File: src/rtl/ddr3_frame_reader_if.sv
`default_nettype none
// ============================================================================
// ddr3_frame_reader_if : Avalon-MM burst-read port plus pixel FIFO write port
// Revision: 1.0
// ============================================================================
interface ddr3_frame_reader_if;
  logic [25:0] avm_address;
  logic        avm_read;
  logic [6:0]  avm_burstcount;
  logic        avm_waitrequest;
  logic [31:0] avm_readdata;
  logic        avm_readdatavalid;
  logic [9:0]  pix_fifo_free;
  logic        pix_wr;
  logic [31:0] pix_data;

  modport master (
    output avm_address, avm_read, avm_burstcount,
    input  avm_waitrequest, avm_readdata, avm_readdatavalid,
    input  pix_fifo_free,
    output pix_wr, pix_data
  );

  modport slave (
    input  avm_address, avm_read, avm_burstcount,
    output avm_waitrequest, avm_readdata, avm_readdatavalid,
    output pix_fifo_free,
    input  pix_wr, pix_data
  );
endinterface
`default_nettype wire

File: src/rtl/ddr3_frame_reader.sv
`default_nettype none
// ============================================================================
// ddr3_frame_reader : double-buffered frame scan-out via Avalon-MM bursts
// Revision: 1.0
// ============================================================================
module ddr3_frame_reader #(
  parameter int BURST_LEN   = 16,
  parameter int FRAME_WORDS = 307200
) (
  input  logic                 ddr3_clk,
  input  logic                 ddr3_reset,
  input  logic                 frame_start,
  input  logic                 ddr3_rd_buffer0_empty,
  input  logic                 ddr3_rd_buffer1_empty,
  input  logic [25:0]          ddr3_buffer0_offset,
  input  logic [25:0]          ddr3_buffer1_offset,
  output logic                 clear_buffer0,
  output logic                 clear_buffer1,
  ddr3_frame_reader_if.master  bus,
  output logic                 cur_buf,
  output logic                 busy,
  output logic                 frame_done,
  output logic                 overrun
);

  typedef enum logic [1:0] {
    IDLE = 2'd0,
    REQ  = 2'd1,
    DATA = 2'd2,
    DONE = 2'd3
  } state_t;

  localparam logic [6:0]  c_burst      = 7'(BURST_LEN);
  localparam logic [9:0]  c_burst_free = 10'(BURST_LEN);
  localparam logic [20:0] c_frame      = 21'(FRAME_WORDS);

  state_t      state_q, state_d;
  logic        cur_buf_q, cur_buf_d;
  logic [19:0] word_cnt_q, word_cnt_d;
  logic [6:0]  beat_cnt_q, beat_cnt_d;
  logic [25:0] base_q, base_d;
  logic [25:0] addr_q, addr_d;
  logic        read_q, read_d;
  logic        pix_wr_q, pix_wr_d;
  logic [31:0] pix_data_q, pix_data_d;
  logic        clear0_q, clear0_d;
  logic        clear1_q, clear1_d;
  logic        done_q, done_d;
  logic        overrun_q, overrun_d;

  logic        other_full;
  logic        fifo_ok;
  logic [20:0] word_next;

  assign other_full = cur_buf_q ? ~ddr3_rd_buffer0_empty : ~ddr3_rd_buffer1_empty;
  assign fifo_ok    = (bus.pix_fifo_free >= c_burst_free);
  assign word_next  = {1'b0, word_cnt_q} + 21'(BURST_LEN);

  always_comb begin
    state_d    = state_q;
    cur_buf_d  = cur_buf_q;
    word_cnt_d = word_cnt_q;
    beat_cnt_d = beat_cnt_q;
    base_d     = base_q;
    addr_d     = addr_q;
    read_d     = read_q;
    pix_wr_d   = 1'b0;
    pix_data_d = pix_data_q;
    clear0_d   = 1'b0;
    clear1_d   = 1'b0;
    done_d     = 1'b0;
    overrun_d  = overrun_q | (frame_start & (state_q != IDLE));

    case (state_q)
      IDLE: begin
        if (frame_start) begin
          // Switching to the freshly filled buffer hands the old one back to the CPU.
          if (other_full) begin
            cur_buf_d = ~cur_buf_q;
            clear0_d  = ~cur_buf_q;
            clear1_d  = cur_buf_q;
          end
          base_d     = cur_buf_d ? ddr3_buffer1_offset : ddr3_buffer0_offset;
          word_cnt_d = '0;
          beat_cnt_d = '0;
          addr_d     = base_d;
          read_d     = fifo_ok;
          state_d    = REQ;
        end
      end

      REQ: begin
        if (read_q) begin
          if (!bus.avm_waitrequest) begin
            read_d  = 1'b0;
            state_d = DATA;
          end
        end else if (fifo_ok) begin
          read_d = 1'b1;
          addr_d = base_q + 26'(word_cnt_q);
        end
      end

      DATA: begin
        if (bus.avm_readdatavalid) begin
          pix_wr_d   = 1'b1;
          pix_data_d = bus.avm_readdata;
          if (beat_cnt_q == c_burst - 7'd1) begin
            beat_cnt_d = '0;
            word_cnt_d = word_next[19:0];
            state_d    = (word_next == c_frame) ? DONE : REQ;
          end else begin
            beat_cnt_d = beat_cnt_q + 7'd1;
          end
        end
      end

      DONE: begin
        done_d  = 1'b1;
        state_d = IDLE;
      end

      default: state_d = IDLE;
    endcase
  end

  always_ff @(posedge ddr3_clk) begin
    if (ddr3_reset) begin
      state_q    <= IDLE;
      cur_buf_q  <= 1'b0;
      word_cnt_q <= '0;
      beat_cnt_q <= '0;
      base_q     <= '0;
      addr_q     <= '0;
      read_q     <= 1'b0;
      pix_wr_q   <= 1'b0;
      pix_data_q <= '0;
      clear0_q   <= 1'b0;
      clear1_q   <= 1'b0;
      done_q     <= 1'b0;
      overrun_q  <= 1'b0;
    end else begin
      state_q    <= state_d;
      cur_buf_q  <= cur_buf_d;
      word_cnt_q <= word_cnt_d;
      beat_cnt_q <= beat_cnt_d;
      base_q     <= base_d;
      addr_q     <= addr_d;
      read_q     <= read_d;
      pix_wr_q   <= pix_wr_d;
      pix_data_q <= pix_data_d;
      clear0_q   <= clear0_d;
      clear1_q   <= clear1_d;
      done_q     <= done_d;
      overrun_q  <= overrun_d;
    end
  end

  assign bus.avm_address    = addr_q;
  assign bus.avm_read       = read_q;
  assign bus.avm_burstcount = c_burst;
  assign bus.pix_wr         = pix_wr_q;
  assign bus.pix_data       = pix_data_q;
  assign clear_buffer0      = clear0_q;
  assign clear_buffer1      = clear1_q;
  assign cur_buf            = cur_buf_q;
  // The done pulse cycle still counts as busy so busy drops one cycle after it.
  assign busy               = (state_q != IDLE) | done_q;
  assign frame_done         = done_q;
  assign overrun            = overrun_q;

endmodule
`default_nettype wire

File: src/flat_wrapper.sv
// flat-port wrapper written by rule: the top's interface ports become plain ports
module ddr3_frame_reader_flat 
#(
  parameter int BURST_LEN   = 16,
  parameter int FRAME_WORDS = 307200
)
  (ddr3_clk, ddr3_reset, frame_start, ddr3_rd_buffer0_empty, ddr3_rd_buffer1_empty, ddr3_buffer0_offset, ddr3_buffer1_offset, clear_buffer0, clear_buffer1, cur_buf, busy, frame_done, overrun, bus_avm_address, bus_avm_read, bus_avm_burstcount, bus_avm_waitrequest, bus_avm_readdata, bus_avm_readdatavalid, bus_pix_fifo_free, bus_pix_wr, bus_pix_data);
  ddr3_frame_reader_if bus_i ();
  input  logic ddr3_clk;
  input  logic ddr3_reset;
  input  logic frame_start;
  input  logic ddr3_rd_buffer0_empty;
  input  logic ddr3_rd_buffer1_empty;
  input  logic [25:0] ddr3_buffer0_offset;
  input  logic [25:0] ddr3_buffer1_offset;
  output logic clear_buffer0;
  output logic clear_buffer1;
  output logic cur_buf;
  output logic busy;
  output logic frame_done;
  output logic overrun;
  output wire logic [$bits(bus_i.avm_address)-1:0] bus_avm_address;
  output wire logic [$bits(bus_i.avm_read)-1:0] bus_avm_read;
  output wire logic [$bits(bus_i.avm_burstcount)-1:0] bus_avm_burstcount;
  input wire logic [$bits(bus_i.avm_waitrequest)-1:0] bus_avm_waitrequest;
  input wire logic [$bits(bus_i.avm_readdata)-1:0] bus_avm_readdata;
  input wire logic [$bits(bus_i.avm_readdatavalid)-1:0] bus_avm_readdatavalid;
  input wire logic [$bits(bus_i.pix_fifo_free)-1:0] bus_pix_fifo_free;
  output wire logic [$bits(bus_i.pix_wr)-1:0] bus_pix_wr;
  output wire logic [$bits(bus_i.pix_data)-1:0] bus_pix_data;
  assign bus_avm_address = bus_i.avm_address;
  assign bus_avm_read = bus_i.avm_read;
  assign bus_avm_burstcount = bus_i.avm_burstcount;
  assign bus_i.avm_waitrequest = bus_avm_waitrequest;
  assign bus_i.avm_readdata = bus_avm_readdata;
  assign bus_i.avm_readdatavalid = bus_avm_readdatavalid;
  assign bus_i.pix_fifo_free = bus_pix_fifo_free;
  assign bus_pix_wr = bus_i.pix_wr;
  assign bus_pix_data = bus_i.pix_data;
  ddr3_frame_reader #(.BURST_LEN(BURST_LEN), .FRAME_WORDS(FRAME_WORDS)) u_core (.ddr3_clk(ddr3_clk), .ddr3_reset(ddr3_reset), .frame_start(frame_start), .ddr3_rd_buffer0_empty(ddr3_rd_buffer0_empty), .ddr3_rd_buffer1_empty(ddr3_rd_buffer1_empty), .ddr3_buffer0_offset(ddr3_buffer0_offset), .ddr3_buffer1_offset(ddr3_buffer1_offset), .clear_buffer0(clear_buffer0), .clear_buffer1(clear_buffer1), .bus(bus_i), .cur_buf(cur_buf), .busy(busy), .frame_done(frame_done), .overrun(overrun));
endmodule
File: config.mk
export PLATFORM = asap7
export DESIGN_NAME = ddr3_frame_reader_flat
export DESIGN_NICKNAME = d
export VERILOG_FILES = /design/src/rtl/ddr3_frame_reader_if.sv /design/src/rtl/ddr3_frame_reader.sv /design/src/flat_wrapper.sv
export SDC_FILE = /design/constraint.sdc
export NUM_CORES = 1
export LEC_CHECK = 0
export ABC_AREA = 1
export ABC_CLOCK_PERIOD_IN_PS = 830
export CORE_MARGIN = 1.2
export CORE_UTILIZATION = 55
export CORNER = TC
export CTS_CLUSTER_DIAMETER = 5
export DETAILED_ROUTE_END_ITERATION = 12
export DONT_BUFFER_PORTS = 1
export PLACE_DENSITY = 0.73
export SLEW_MARGIN = 10
export SYNTH_ARGS = -nofsm -noshare
export SYNTH_HDL_FRONTEND = slang
export SYNTH_SLANG_ARGS = --single-unit
File: constraint.sdc
# times in ps, capacitances in fF
create_clock -name ddr3_clk -period 830 [get_ports ddr3_clk]
set_input_delay 124.5 -clock ddr3_clk [delete_from_list [all_inputs] [get_ports ddr3_clk]]
set_output_delay 124.5 -clock ddr3_clk [all_outputs]
set_load 2 [all_outputs]
File: asap7_excerpts/config.mk
# Excerpt of asap7/config.mk
# A value set with ?= is a default, which the design's own settings replace.
export DONT_USE_CELLS          = *x1p*_ASAP7* *xp*_ASAP7*
export DONT_USE_CELLS          += SDF* ICG*
export MIN_ROUTING_LAYER       ?= M2
export MIN_CLK_ROUTING_LAYER   ?= M4
export MAX_ROUTING_LAYER       ?= M7
File: asap7_excerpts/tech.lef
# Excerpt of asap7/lef/asap7_tech_1x_201209.lef
LAYER M1
  TYPE ROUTING ;
  DIRECTION VERTICAL ;
  PITCH 0.036 ;
  WIDTH 0.018 ;
END M1
LAYER M2
  TYPE ROUTING ;
  DIRECTION HORIZONTAL ;
  WIDTH 0.018 ;
  PITCH 0.045 0.036 ;
END M2
LAYER M3
  TYPE ROUTING ;
  DIRECTION VERTICAL ;
  PITCH 0.036 ;
  WIDTH 0.018 ;
END M3
LAYER M4
  TYPE ROUTING ;
  DIRECTION HORIZONTAL ;
  PITCH 0.048 ;
  WIDTH 0.024 ;
END M4
LAYER M5
  TYPE ROUTING ;
  DIRECTION VERTICAL ;
  PITCH 0.048 ;
  WIDTH 0.024 ;
END M5
LAYER M6
  TYPE ROUTING ;
  DIRECTION HORIZONTAL ;
  PITCH 0.064 ;
  WIDTH 0.032 ;
END M6
LAYER M7
  TYPE ROUTING ;
  DIRECTION VERTICAL ;
  PITCH 0.064 ;
  WIDTH 0.032 ;
  TYPE ROUTING ;
  DIRECTION VERTICAL ;
END M7
# Excerpt of asap7/lef/asap7sc7p5t_28_R_1x_220121a.lef
SITE asap7sc7p5t
  CLASS CORE ;
  SIZE 0.054 BY 0.270 ;
END asap7sc7p5t
File: asap7_excerpts/setRC.tcl
# Excerpt of asap7/setRC.tcl
# kohm/um and fF/um, for estimates until the routed wires are extracted.
set_layer_rc -layer M2 -resistance 4.62311E-02 -capacitance 1.84542E-01
set_layer_rc -layer M3 -resistance 3.63251E-02 -capacitance 1.53955E-01
set_layer_rc -layer M4 -resistance 2.03083E-02 -capacitance 1.89434E-01
set_layer_rc -layer M5 -resistance 1.93005E-02 -capacitance 1.71593E-01
set_layer_rc -layer M6 -resistance 1.18619E-02 -capacitance 1.76146E-01
set_layer_rc -layer M7 -resistance 1.25311E-02 -capacitance 1.47030E-01
set_wire_rc -signal -resistance 3.23151E-02 -capacitance 1.73323E-01
set_wire_rc -clock -resistance 5.13971E-02 -capacitance 1.44549E-01
File: asap7_excerpts/cells.lib
/* Parts of the Liberty data used for synthesis and timing (excerpt, values as in the source). It
   holds, for a selection of cell families, the type with the most instances after synthesis (run
   1). It also covers part of the worst setup path after layout (run 1). Some of that path's arcs
   have their delay table, with only the index points near the path's slews and loads. Of an arc's
   conditions, only those that set its delay on the path are kept. Further tables are examples, with
   their first few index points only. All files have the units and conditions of the first.
   Everything else is left out. */
/* asap7/lib/NLDM/asap7sc7p5t_AO_RVT_TT_nldm_211120.lib.gz */
library (asap7sc7p5t_AO_RVT_TT_nldm_211120) {
  delay_model : table_lookup;
  capacitive_load_unit (1,ff);
  leakage_power_unit : "1pW";
  time_unit : "1ps";
  voltage_unit : "1V";
  input_threshold_pct_fall : 50;
  input_threshold_pct_rise : 50;
  nom_temperature : 25;
  nom_voltage : 0.7;
  output_threshold_pct_fall : 50;
  output_threshold_pct_rise : 50;
  slew_lower_threshold_pct_fall : 10;
  slew_lower_threshold_pct_rise : 10;
  slew_upper_threshold_pct_fall : 90;
  slew_upper_threshold_pct_rise : 90;
  operating_conditions (PVT_0P7V_25C) {
    process : 1;
    temperature : 25;
    voltage : 0.7;
  }
  lu_table_template (delay_template_7x7_x1) {
    variable_1 : input_net_transition;
    variable_2 : total_output_net_capacitance;
  }
  cell (AOI211x1_ASAP7_75t_R) {
    area : 0.17496;
    pin (Y) {
      direction : output;
      function : "(!A1 * !B * !C) + (!A2 * !B * !C)";
      max_capacitance : 46.08;
      timing () {
        related_pin : "B";
        timing_sense : negative_unate;
        timing_type : combinational;
        when : "(!A1 * A2 * !C)";
        cell_rise (delay_template_7x7_x1) {
          index_1 ("10, 20, 40");
          index_2 ("0.72, 1.44");
          values ( \
            "14.2052, 18.4741", \
            "16.6929, 21.0094", \
            "20.1938, 25.3675" \
          );
        }
      }
    }
    pin (A1) {
      direction : input;
      capacitance : 0.821352;
    }
    pin (A2) {
      direction : input;
      capacitance : 0.905058;
    }
    pin (B) {
      direction : input;
      capacitance : 0.880672;
    }
    pin (C) {
      direction : input;
      capacitance : 0.96419;
    }
  }
  cell (AOI21x1_ASAP7_75t_R) {
    area : 0.11664;
    leakage_power () {
      value : 126.959;
    }
    pin (Y) {
      direction : output;
      function : "(!A1 * !B) + (!A2 * !B)";
      max_capacitance : 23.04;
    }
    pin (A1) {
      direction : input;
      capacitance : 1.11252;
    }
    pin (A2) {
      direction : input;
      capacitance : 0.963289;
    }
    pin (B) {
      direction : input;
      capacitance : 1.13437;
    }
  }
}
/* asap7/lib/NLDM/asap7sc7p5t_INVBUF_RVT_TT_nldm_220122.lib.gz */
library (asap7sc7p5t_INVBUF_RVT_TT_nldm_211120) {
  lu_table_template (delay_template_7x7_x1) {
    variable_1 : input_net_transition;
    variable_2 : total_output_net_capacitance;
  }
  cell (INVx1_ASAP7_75t_R) {
    area : 0.04374;
    leakage_power () {
      value : 51.1588;
    }
    pin (Y) {
      direction : output;
      function : "!A";
      max_capacitance : 46.08;
      timing () {
        related_pin : "A";
        timing_sense : negative_unate;
        timing_type : combinational;
        cell_rise (delay_template_7x7_x1) {
          index_1 ("40, 80");
          index_2 ("2.88, 5.76, 11.52");
          values ( \
            "28.2361, 39.9619, 62.513", \
            "38.7407, 54.3196, 77.9532" \
          );
        }
      }
    }
    pin (A) {
      direction : input;
      capacitance : 0.619928;
    }
  }
  cell (INVx3_ASAP7_75t_R) {
    area : 0.0729;
    pin (Y) {
      direction : output;
      function : "!A";
      max_capacitance : 92.16;
      timing () {
        related_pin : "A";
        timing_sense : negative_unate;
        timing_type : combinational;
        cell_fall (delay_template_7x7_x1) {
          index_1 ("40, 80, 160");
          index_2 ("11.52, 23.04");
          values ( \
            "28.1584, 40.9919", \
            "38.0251, 54.6368", \
            "51.2369, 74.2073" \
          );
        }
      }
    }
    pin (A) {
      direction : input;
      capacitance : 1.76686;
    }
  }
}
/* asap7/lib/NLDM/asap7sc7p5t_OA_RVT_TT_nldm_211120.lib.gz */
library (asap7sc7p5t_OA_RVT_TT_nldm_211120) {
  lu_table_template (delay_template_7x7_x1) {
    variable_1 : input_net_transition;
    variable_2 : total_output_net_capacitance;
  }
  cell (OA211x2_ASAP7_75t_R) {
    area : 0.11664;
    pin (Y) {
      direction : output;
      function : "(A1 * B * C) + (A2 * B * C)";
      max_capacitance : 92.16;
      timing () {
        related_pin : "B";
        timing_sense : positive_unate;
        timing_type : combinational;
        when : "(A1 * A2 * C)";
        cell_fall (delay_template_7x7_x1) {
          index_1 ("80, 160");
          index_2 ("1.44, 2.88, 5.76");
          values ( \
            "61.6576, 65.7377, 72.195", \
            "82.877, 87.5061, 94.5731" \
          );
        }
      }
    }
    pin (A1) {
      direction : input;
      capacitance : 0.488092;
    }
    pin (A2) {
      direction : input;
      capacitance : 0.516908;
    }
    pin (B) {
      direction : input;
      capacitance : 0.393812;
    }
    pin (C) {
      direction : input;
      capacitance : 0.404454;
    }
  }
  cell (OA21x2_ASAP7_75t_R) {
    area : 0.10206;
    leakage_power () {
      value : 177.822;
    }
    pin (Y) {
      direction : output;
      function : "(A1 * B) + (A2 * B)";
      max_capacitance : 92.16;
    }
    pin (A1) {
      direction : input;
      capacitance : 0.554684;
    }
    pin (A2) {
      direction : input;
      capacitance : 0.584891;
    }
    pin (B) {
      direction : input;
      capacitance : 0.572654;
    }
  }
}
/* asap7/lib/NLDM/asap7sc7p5t_SEQ_RVT_TT_nldm_220123.lib */
library (asap7sc7p5t_SEQ_RVT_TT_nldm_220123) {
  lu_table_template (delay_template_7x7) {
    variable_1 : input_net_transition;
    variable_2 : total_output_net_capacitance;
  }
  power_lut_template (passive_power_template_7x1) {
    variable_1 : input_transition_time;
  }
  cell (DFFHQNx1_ASAP7_75t_R) {
    area : 0.2916;
    leakage_power () {
      value : 229.737;
    }
    pin (QN) {
      direction : output;
      function : "IQN";
      max_capacitance : 46.08;
      timing () {
        related_pin : "CLK";
        timing_sense : non_unate;
        timing_type : rising_edge;
        cell_fall (delay_template_7x7) {
          index_1 ("10, 20, 40");
          index_2 ("2.88, 5.76, 11.52, 23.04");
          values ( \
            "60.6831, 73.1098, 93.7363, 131.906", \
            "63.9543, 76.3841, 97.0178, 135.181", \
            "69.5821, 82.014, 102.663, 140.816" \
          );
        }
      }
    }
    pin (CLK) {
      direction : input;
      capacitance : 0.474736;
      internal_power () {
        when : "(!D * !QN)";
        fall_power (passive_power_template_7x1) {
          index_1 ("5, 10");
          values ( \
            "0.573837, 0.570405" \
          );
        }
      }
    }
    pin (D) {
      direction : input;
      capacitance : 0.558822;
    }
    ff (IQN,IQNN) {
      clocked_on : "CLK";
      next_state : "!D";
    }
  }
}
/* asap7/lib/NLDM/asap7sc7p5t_SIMPLE_RVT_TT_nldm_211120.lib.gz */
library (asap7sc7p5t_SIMPLE_RVT_TT_nldm_211120) {
  lu_table_template (delay_template_7x7_x1) {
    variable_1 : input_net_transition;
    variable_2 : total_output_net_capacitance;
  }
  cell (AND3x4_ASAP7_75t_R) {
    area : 0.20412;
    pin (Y) {
      direction : output;
      function : "(A * B * C)";
      max_capacitance : 184.32;
      timing () {
        related_pin : "B";
        timing_sense : positive_unate;
        timing_type : combinational;
        cell_fall (delay_template_7x7_x1) {
          index_1 ("20, 40, 80");
          index_2 ("11.52, 23.04");
          values ( \
            "40.1356, 50.2201", \
            "47.2942, 57.342", \
            "59.6326, 69.839" \
          );
        }
      }
    }
    pin (A) {
      direction : input;
      capacitance : 0.994911;
    }
    pin (B) {
      direction : input;
      capacitance : 0.952843;
    }
    pin (C) {
      direction : input;
      capacitance : 0.984791;
    }
  }
}
Word level (Yosys, flattened, before mapping)
Index checks and enable logic that the tools add are counted.

Bitwise gates (word level): 10. Order comparisons: 1. Multipliers: 0. $add $sub $neg: 3. Div/mod/pow operators: 0. Equal/unequal tests: 12. Muxes and demuxes: 31. Shift-type cells: 0. Reductions and logical operators: 13.

Operator list (count): two-way mux 26 bit (4); two-way mux 20 bit (3); case mux 26 bit (2 select lines) (1); case mux 20 bit (2 select lines) (1); adder 26 x 20 -> 26 bit (1); adder 20 x 5 -> 21 bit, second input constant (1); equality test 21 x 19 -> 1 bit, second input constant (1); two-way mux 7 bit (3); case mux 7 bit (2 select lines) (1); two-way mux 2 bit (6); >= comparator 10 x 5 -> 1 bit, second input constant (1); two-way mux 1 bit (10); inequality test 2 bit, second input constant (4); case mux 2 bit (4 select lines) (1); AND reduction 4 bit (2); adder 7 x 1 -> 7 bit, second input constant (1); equality test 7 x 4 -> 1 bit, second input constant (1); inverter 1 bit (7); inequality test 2 x 1 -> 1 bit, second input constant (3); AND reduction 2 bit (3); nonzero test 2 bit (3); AND reduction 5 bit (1); equality test 2 bit, second input constant (2); OR reduction 4 bit (1); other kinds (7) (8).

Memories: 0. Memory bits (read-only): 0. Input bits: 101. Logic and storage cells: 83. Latch bits: 0. Output and inout port bits: 73. RAM bits: 0. Bits in registers: 120.

Depth between registers and ports, before layout
Gate-level depths: netlist (run 1).

Word-level depth: 8. Depth in mapped cells: 11. Gate-level depth less buffers: 10.

Least setup slack after synthesis (run 1)
OpenSTA, ideal clock, no wires.

Path type: input -> register. From: input port frame_start. To: register u_core.addr_q[22], in the netlist u_core.bus.avm_address[22]. Path buffers: 2. Arrival time: 301.2 ps. Stages: 9. Library setup time: 21.5 ps. Data required time: 808.5 ps. Slack: 507.3 ps. Cell sequence: AND3x4 INVx1 OA21x2 BUFx3 INVx3 BUFx2 OA21x2 OAI21x1 AOI21x1.

Longest elaborated chain between the ends: 2.

RTL lines: from (decl) (RTL line flat_wrapper.sv:11) `input logic frame_start;`; inequality test 2 bit (no source line); AND reduction 4 bit (no source line); to (signal assigned) (RTL line ddr3_frame_reader.sv:148) `addr_q <= addr_d;`; to (decl) (RTL line ddr3_frame_reader.sv:42) `logic [25:0] addr_q, addr_d;`.

No other way between the ends. A chain may end at the register's enable or synchronous reset.

Final worst setup path (run 1)
From: register u_core.state_q[1]. To: register u_core.addr_q[4], in the netlist u_core.bus.avm_address[4].

Longest elaborated chain between the ends: 3. Elaborated cells on any way between the ends: 8. Classes of those cells: eq/ne (4); mux (1); reduce/logical (3).

RTL lines: from (decl) (RTL line ddr3_frame_reader.sv:37) `state_t state_q, state_d;`; from (signal assigned) (RTL line ddr3_frame_reader.sv:143) `state_q <= state_d;`; equality test 2 x 1 -> 1 bit or zero test 2 bit (tied branches) (RTL line ddr3_frame_reader.sv:74) `case (state_q)`; inequality test 2 bit (no source line) (tied with other cells); AND reduction 4 bit (no source line).

Parallel ways exist; a longest one is shown, timed or not.

Cells and area after synthesis (run 1), for the excerpt's cell types
Instances and area: INVx1 (count 142, area 6.211 um2); DFFHQNx1 (count 116, area 33.826 um2); OA21x2 (count 114, area 11.635 um2); AOI21x1 (count 64, area 7.465 um2); OA211x2 (count 7, area 0.816 um2); AOI211x1 (count 4, area 0.700 um2); AND3x4 (count 2, area 0.408 um2); INVx3 (count 2, area 0.146 um2); other types (33) (count 445, area 45.694 um2); all cells (count 896, area 106.901 um2).

Slew, load and delay along the final worst setup path (run 1)
With extracted wires. A load is pins plus wire; the timer also models wire resistance, so a delay can differ from the table's value at that load.

Path type: register -> register. Launch clock arrival: 82.4 ps.

Arc by arc: DFFHQNx1 (arc CLK -> QN, edge in and out rise -> fall, wire delay to the input 0.0 ps, slew at the input 14.3 ps, fanout 7, load 8.12 fF, cell delay 82.3 ps, output arrival 164.7 ps); AND3x4 (arc B -> Y, edge in and out fall -> fall, wire delay to the input 1.1 ps, slew at the input 71.8 ps, fanout 14, load 18.82 fF, cell delay 61.6 ps, output arrival 227.3 ps); INVx1 (arc A -> Y, edge in and out fall -> rise, wire delay to the input 1.6 ps, slew at the input 43.6 ps, fanout 11, load 9.73 fF, cell delay 55.2 ps, output arrival 284.1 ps); OA21x2 (arc B -> Y, edge in and out rise -> rise, wire delay to the input 1.9 ps, slew at the input 95.6 ps, fanout 28, load 26.70 fF, cell delay 79.8 ps, output arrival 365.8 ps); INVx3 (arc A -> Y, edge in and out rise -> fall, wire delay to the input 20.8 ps, slew at the input 148.0 ps, fanout 25, load 20.24 fF, cell delay 60.4 ps, output arrival 447.0 ps); OA211x2 (arc B -> Y, edge in and out fall -> fall, wire delay to the input 10.7 ps, slew at the input 97.6 ps, fanout 1, load 1.45 fF, cell delay 66.3 ps, output arrival 524.0 ps); AOI211x1 (arc B -> Y, edge in and out fall -> rise, wire delay to the input 0.2 ps, slew at the input 17.4 ps, fanout 1, load 0.64 fF, cell delay 15.6 ps, output arrival 539.8 ps).

Arrival time: 539.9 ps. Data required time: 895.0 ps. Slack: 355.1 ps.

==> flow_summary.yaml, run 1 <==
timing:
  finalCritPeriodShare_pct: 57.2
  clock-skew-final_ps: 5.04
  worst_pin_slew_ps: 231
  setup_tns_ps: 0
  slew_headroom_pct: 27.7
  finalHoldViolCount: 0
  setup_viol: 0
  layout_min_cycle_time_ps: 475
  rsz0062_at_grt: "no"
  final_max_slew_viol_count: 0
  timing.fmax_mhz: 2110
synth:
  async_reset_ff_share_pct: 0
  synth_cells: 896
  synth_area_sq_um: 107
  synth_seq_area_share_pct: 31.6
  ys_seq_elements: 116
  yosysWarningCount: 1
  ys_types: 41
  ys.flop_type: "DFFHQNx1"
  synth_area_per_cell_sq_um: 0.119
die:
  boundaryPins: 174
  rows: 51
  die_w_um: 16.3
  die-area_sq_um: 267
  core_area_sq_um: 191
  start_util_pct: 55.9
  die_y_um: 16.3
clock_tree:
  postCtsSetupBuffers: 0
  clkLatencyLatePin_ps: 82
  root_buffer: "BUFx4"
  clk_path_buf_depth: 2
  cts_resized: 0
  numCtsBuffers: 17
  postCtsHoldBufs: 0
  clkSlewWorstSetupHoldPaths_ps: 14
  cts_tree: "done"
  h-tree-depth: 4
  clock-sinks: 116
worst_setup_path:
  crit_type: "flop to flop"
  critical_path.max_fanout: 28
  critPathLaunchType: "flop"
  worst-path-buf-inv: 2
  regToRegSetupSlack_ps: 355
  critPathRequiredTime_ps: 895
  crit_family: "compound AO/OA/AOI/OAI gates"
  crit_chain: "AND3x4, INVx1, OA21x2, INVx3, OA211x2, AOI211x1"
  cpMaxStageDelayCell: "DFFHQNx1"
  worstPathArrival_ps: 540
  cp-end-kind: "flop"
  cp_slowest_stage_delay_ps: 82
drt:
  drc: 0
  m3_length_um: 962
  avgRoutedWirePerCell_um: 2.09
  wl_m4_um: 178
  drt_iter0_drc: 77
  via_count: 7088
  via_per_inst: 7.22
  routed_wl_mm: 2.05
  drt_first_pass_iters: 2
  m2_length_um: 781
  postRouteAntennaNets: 0
placed_design:
  place.gp.congestion: 0.557
  place_hpwl_mm: 1.53
  portBuffers: 0
  place_area_sq_um: 106
run_status:
  outcome: "completed"
global_route:
  track_usage_pct: 9.45
  grt_max_degree: 58
  grt_pass1_vias: 6763
  grt_pass1_wl_mm: 3.25
  grt_overflow: 0
finish:
  drive_above_1_share_pct: 30.5
  layout_common_cells: "INVx1, DFFHQNx1, OA21x2"
  diodes: 0
  stdcell_area_sq_um: 111
  fillers: 1032
  final_nets: 969
  final_common_cell: "INVx1"
  synthToLayoutAreaGrowth_pct: 4.10
hold_path:
  hp-class: "input pin to flop"
power:
  worst_ir_drop_vdd_mv: 1.73
  leakage_nw: 98.9
  powerDensity_nw_per_um2: 6940
flow_run:
  cap_violations: 0
## worst paths after layout
path / start / to / cells after the start
worst min register to register: u_core.bus.avm_address[4] / u_core.bus.avm_address[4] / 1
worst max-delay path: u_core.state_q[1] / u_core.bus.avm_address[4] / 6
worst max register to register: u_core.state_q[1] / u_core.bus.avm_address[4] / 6
worst min-delay path: ddr3_reset / u_core.bus.avm_read / 1
## sequential cells by signal (all words and copies together) (netlist names)
signal / count
u_core.bus.pix_data: 32
u_core.base_q: 26
u_core.bus.avm_address: 26
u_core.word_cnt_q: 16
u_core.beat_cnt_q: 7
u_core.state_q: 2
u_core.bus.avm_read: 1
u_core.bus.pix_wr: 1
u_core.clear_buffer0: 1
u_core.clear_buffer1: 1
u_core.cur_buf: 1
u_core.frame_done: 1
u_core.overrun: 1
## where the power goes
group          leakage (nW)  internal (mW)  switching, mW
Combinational          64.7          0.121          0.179
Sequential             25.8          0.240         0.0262
Clock                  8.30          0.135         0.0713
## layout make-up
| type | count | area, sq um | share of cell area (%) |
|---|---|---|---|
| multi-input cells | 571 | 61.3 | 55.1 |
| flip-flops and latches | 116 | 33.8 | 30.4 |
| inverters | 151 | 6.84 | 6.14 |
| clock buffers | 27 | 5.39 | 4.85 |
| well taps | 102 | 2.97 | 2.67 |
| repair buffers | 4 | 0.350 | 0.314 |
| tie cells | 7 | 0.306 | 0.275 |
| clock inverters | 4 | 0.292 | 0.262 |
## Yosys cell counts, types with 8 or more instances
cell type,n,share of area (%)
BUFx2,41,2.8
DFFHQNx1,116,32
OAI21x1,47,5.1
OA21x2,114,11
BUFx6f,9,1.2
AOI21x1,64,7.0
XOR2x2,22,3.3
NOR2x1,55,4.5
OR3x1,9,0.74
AND3x1,22,1.8
NOR2x2,8,1.1
INVx1,142,5.8
AO21x1,50,4.1
NAND2x2,13,1.8
NAND2x1,60,4.9
AO22x1,20,2.5
AND2x2,43,3.5
XNOR2x2,8,1.2
## per-stage QoR
| step | setup WS (ps) | instances | hold slack (ps) | utilization [%] | power [mW] |
|---|---|---|---|---|---|
| floorplan | 507 | 901 | 56.4 | - | 0.555 |
| global placement | 347 | 951 | 58.1 | 55.3 | 0.571 |
| detailed placement | 344 | 951 | 58.7 | 55.3 | 0.573 |
| CTS | 364 | 982 | 35.1 | 58.2 | 0.776 |
| global route | 340 | 982 | 32.1 | 58.2 | 0.798 |
| finish | 355 | 982 | 35.9 | 58.2 | 0.772 |
## routing by layer
layer	track usage, %	up-vias	share of wire, %
M1	-	2819	-
M2	20.5	3768	38
M3	18.6	366	47
M4	3.50	135	8.7
M5	3.46	0	6.1
M6	0	0	0
M7	0	-	0
## cells by family (layout without fill, tap and decap cells)
| kind of cell | after synthesis | count (layout) | synth area share, % |
|---|---|---|---|
| compound gates | 311 | 311 | 31.6 |
| simple gates | 228 | 228 | 20.9 |
| buf+inv | 207 | 186 | 10.9 |
| flops | 116 | 116 | 31.6 |
| xor+xnor | 32 | 32 | 4.83 |
| other cells | 2 | 7 | 0.0818 |
Power figures use the tool's default switching activity.
==> inputs of run 2 (changes only) <==
ABC_AREA = 0   (was 1)
ABC_CLOCK_PERIOD_IN_PS = 400   (was 830)
PLACE_DENSITY = 0.76   (was 0.73)
clock period = 400 ps   (was 830 ps; I/O delays follow)
==> run 2 against run 1 <==
Against the previous run:
- global-route usage increased by 1.1 points
- total power increased by 26%
- fmax increased by 33%
- sequential power increased by 45%
- critical path depth increased by 1
- worst setup slack got worse by 310 ps
- final area decreased by 4.3%
- non-clock buffer count increased by 59
- count of clock-buffer cells in the layout decreased by 7
- synthesized area decreased by 9.7%
- cell count decreased by 5.8%
- critical path type unchanged
- largest cell class unchanged
- largest power group is now clock
==> flow_summary.yaml, run 2 <==
clock_tree:
  cts_resized: 0
  clk_path_buf_depth: 2
  numCtsBuffers: 17
  clock-sinks: 116
  h-tree-depth: 4
  clkLatencyLatePin_ps: 84
  clkSlewWorstSetupHoldPaths_ps: 15
  root_buffer: "BUFx4"
  postCtsSetupBuffers: 0
  postCtsHoldBufs: 41
  cts_tree: "done"
timing:
  timing.fmax_mhz: 2810
  clock-skew-final_ps: 5.05
  fin_ws_ps: 44.1
  slew_headroom_pct: 29.7
  finalHoldViolCount: 0
  final_max_slew_viol_count: 0
  rsz0062_at_grt: "no"
  setup_viol: 0
  finalCritPeriodShare_pct: 89.0
  setup_tns_ps: 0
  worst_pin_slew_ps: 225
  layout_min_cycle_time_ps: 356
finish:
  multi_input_area_sq_um: 53.9
  fillers: 827
  final_nets: 917
  largest_register_ff_count: 32
  stdcell_area_sq_um: 107
  diodes: 0
  final_common_cell: "DFFHQNx1"
  layout_common_cells: "DFFHQNx1, INVx1, OA211x2"
  drive_above_1_share_pct: 38.5
  synthToLayoutAreaGrowth_pct: 10.3
  seq_area_sq_um: 33.8
worst_setup_path:
  cpMaxStageDelayCell: "OR5x1"
  reg2reg_from: "u_core.word_cnt_q[4]"
  regToRegSetupSlack_ps: 44
  cp-end-kind: "flop"
  reg2reg_to: "u_core.word_cnt_q[19]"
  crit_type: "flop to flop"
  critical_path.max_fanout: 4
  critPathRequiredTime_ps: 463
  rr_worst_depth: 7
  critPathLaunchType: "flop"
  crit_chain: "OR3x1, OR5x1, OR5x1, OR2x2, OR3x1, OR4x1, AOI21x1"
  worstPathArrival_ps: 419
  cp_slowest_stage_delay_ps: 56
power:
  leakage_nw: 97.1
  powerDensity_nw_per_um2: 9120
  worst_ir_drop_vdd_mv: 4.22
die:
  die-area_sq_um: 245
  core_area_sq_um: 171
  die_y_um: 15.7
  start_util_pct: 56.6
  boundaryPins: 174
  rows: 48
  die_w_um: 15.7
synth:
  synth_area_leaders: "DFFHQNx1, OA211x2, NAND2x1, AO21x1, OR2x2"
  ys_seq_elements: 116
  synth_most_common_cell: "DFFHQNx1"
  synth_area_sq_um: 96.6
  yosysWarningCount: 1
  yosys.area.top_type: "DFFHQNx1"
  synth_area_per_cell_sq_um: 0.123
  ys.flop_type: "DFFHQNx1"
  async_reset_ff_share_pct: 0
  synth_cells: 787
  netlist.area_leader.share_pct: 35.0
  ys_types: 30
  synth_seq_area_share_pct: 35.0
  synth_common_cells: "DFFHQNx1, INVx1, OA211x2"
run_status:
  outcome: "completed"
drt:
  routed_wl_mm: 2.15
  avgRoutedWirePerCell_um: 2.32
  via_count: 7134
  via_per_inst: 7.71
  drt_iter0_drc: 175
  drt_first_pass_iters: 4
  drc: 0
  postRouteAntennaNets: 0
hold_path:
  min_path_cells: 3
  hp-class: "input pin to flop"
  min_from: "ddr3_buffer0_offset[20]"
  worstHoldEndpoint: "u_core.base_q[20]"
placed_design:
  place_area_sq_um: 97.2
  place_hpwl_mm: 1.58
  pre_cts_slack_ps: 50.8
  portBuffers: 0
  place.gp.congestion: 0.619
global_route:
  grt_pass1_vias: 6746
  grt_pass1_wl_mm: 3.33
  grt_overflow: 0
  grt_max_degree: 71
  track_usage_pct: 10.6
flow_run:
  cap_violations: 0
run 2: critical path: cells and delay by family (launching register included):
family | cells | cell delay [ps]
simple gates | 6 | 266
compound gates | 1 | 13
flops | 1 | 54
run 2: cell families after synthesis:
kind of cell,count (synthesis),share of synthesized area [%]
AND/OR/NAND/NOR,241,22.2
AO/OA/AOI/OAI,219,25.7
buffers and inverters,159,9.10
flip-flops,116,35.0
XOR/XNOR,38,6.31
adder cells (fa/ha/maj),12,1.63
other,2,0.0906
run 2: cell type report:
type,count,area share (%)
Clock buffer,20,4.17
Clock inverter,12,1.81
Inverter,101,4.16
Multi-Input combinational cell,510,50.6
Sequential cell,116,31.8
Tap cell,96,2.63
Tie cell,7,0.287
Timing Repair Buffer,63,4.61
run 2: worst max path at each step:
| stage | from | end | slack [ps] | cells after the start |
|---|---|---|---|---|
| floorplan | u_core.word_cnt_q[5] | u_core.word_cnt_q[19] | 25 | 8 |
| global placement | u_core.word_cnt_q[6] | u_core.word_cnt_q[19] | 53 | 7 |
| detailed placement | u_core.word_cnt_q[4] | u_core.word_cnt_q[19] | 51 | 7 |
| CTS | u_core.word_cnt_q[4] | u_core.word_cnt_q[19] | 47 | 7 |
| global route | u_core.word_cnt_q[4] | u_core.word_cnt_q[19] | 35 | 7 |
| finish | u_core.word_cnt_q[4] | u_core.word_cnt_q[19] | 44 | 7 |
run 2: power by group:
| group | total, mW | switching (mW) | leakage [nW] | internal [mW] |
|---|---|---|---|---|
| Clock | 0.429 | 0.174 | 8.39 | 0.254 |
| Combinational | 0.157 | 0.0842 | 62.9 | 0.0723 |
| Sequential | 0.386 | 0.0149 | 25.8 | 0.371 |
| Total | 0.971 | 0.273 | 97.1 | 0.698 |
run 2: per-layer routing:
| layer | GRT usage [%] | wire [um] | up-vias |
|---|---|---|---|
| M1 | - | - | 2699 |
| M3 | 21.5 | 1040 | 540 |
| M4 | 3.66 | 247 | 130 |
| M2 | 22.0 | 725 | 3765 |
| M5 | 4.31 | 141 | 0 |
| M7 | 0 | 0 | - |
| M6 | 0 | 0 | 0 |
run 2: per-stage QoR:
stage	cells	util [%]	power (mW)	hold WS, ps
after floorplan	792	-	0.529	56.4
after global placement	852	56.9	0.540	58.0
after detailed placement	852	56.9	0.543	58.4
after CTS	925	62.4	0.974	0.292
after global routing	925	62.4	0.993	0.322
final	925	62.4	0.971	2.68
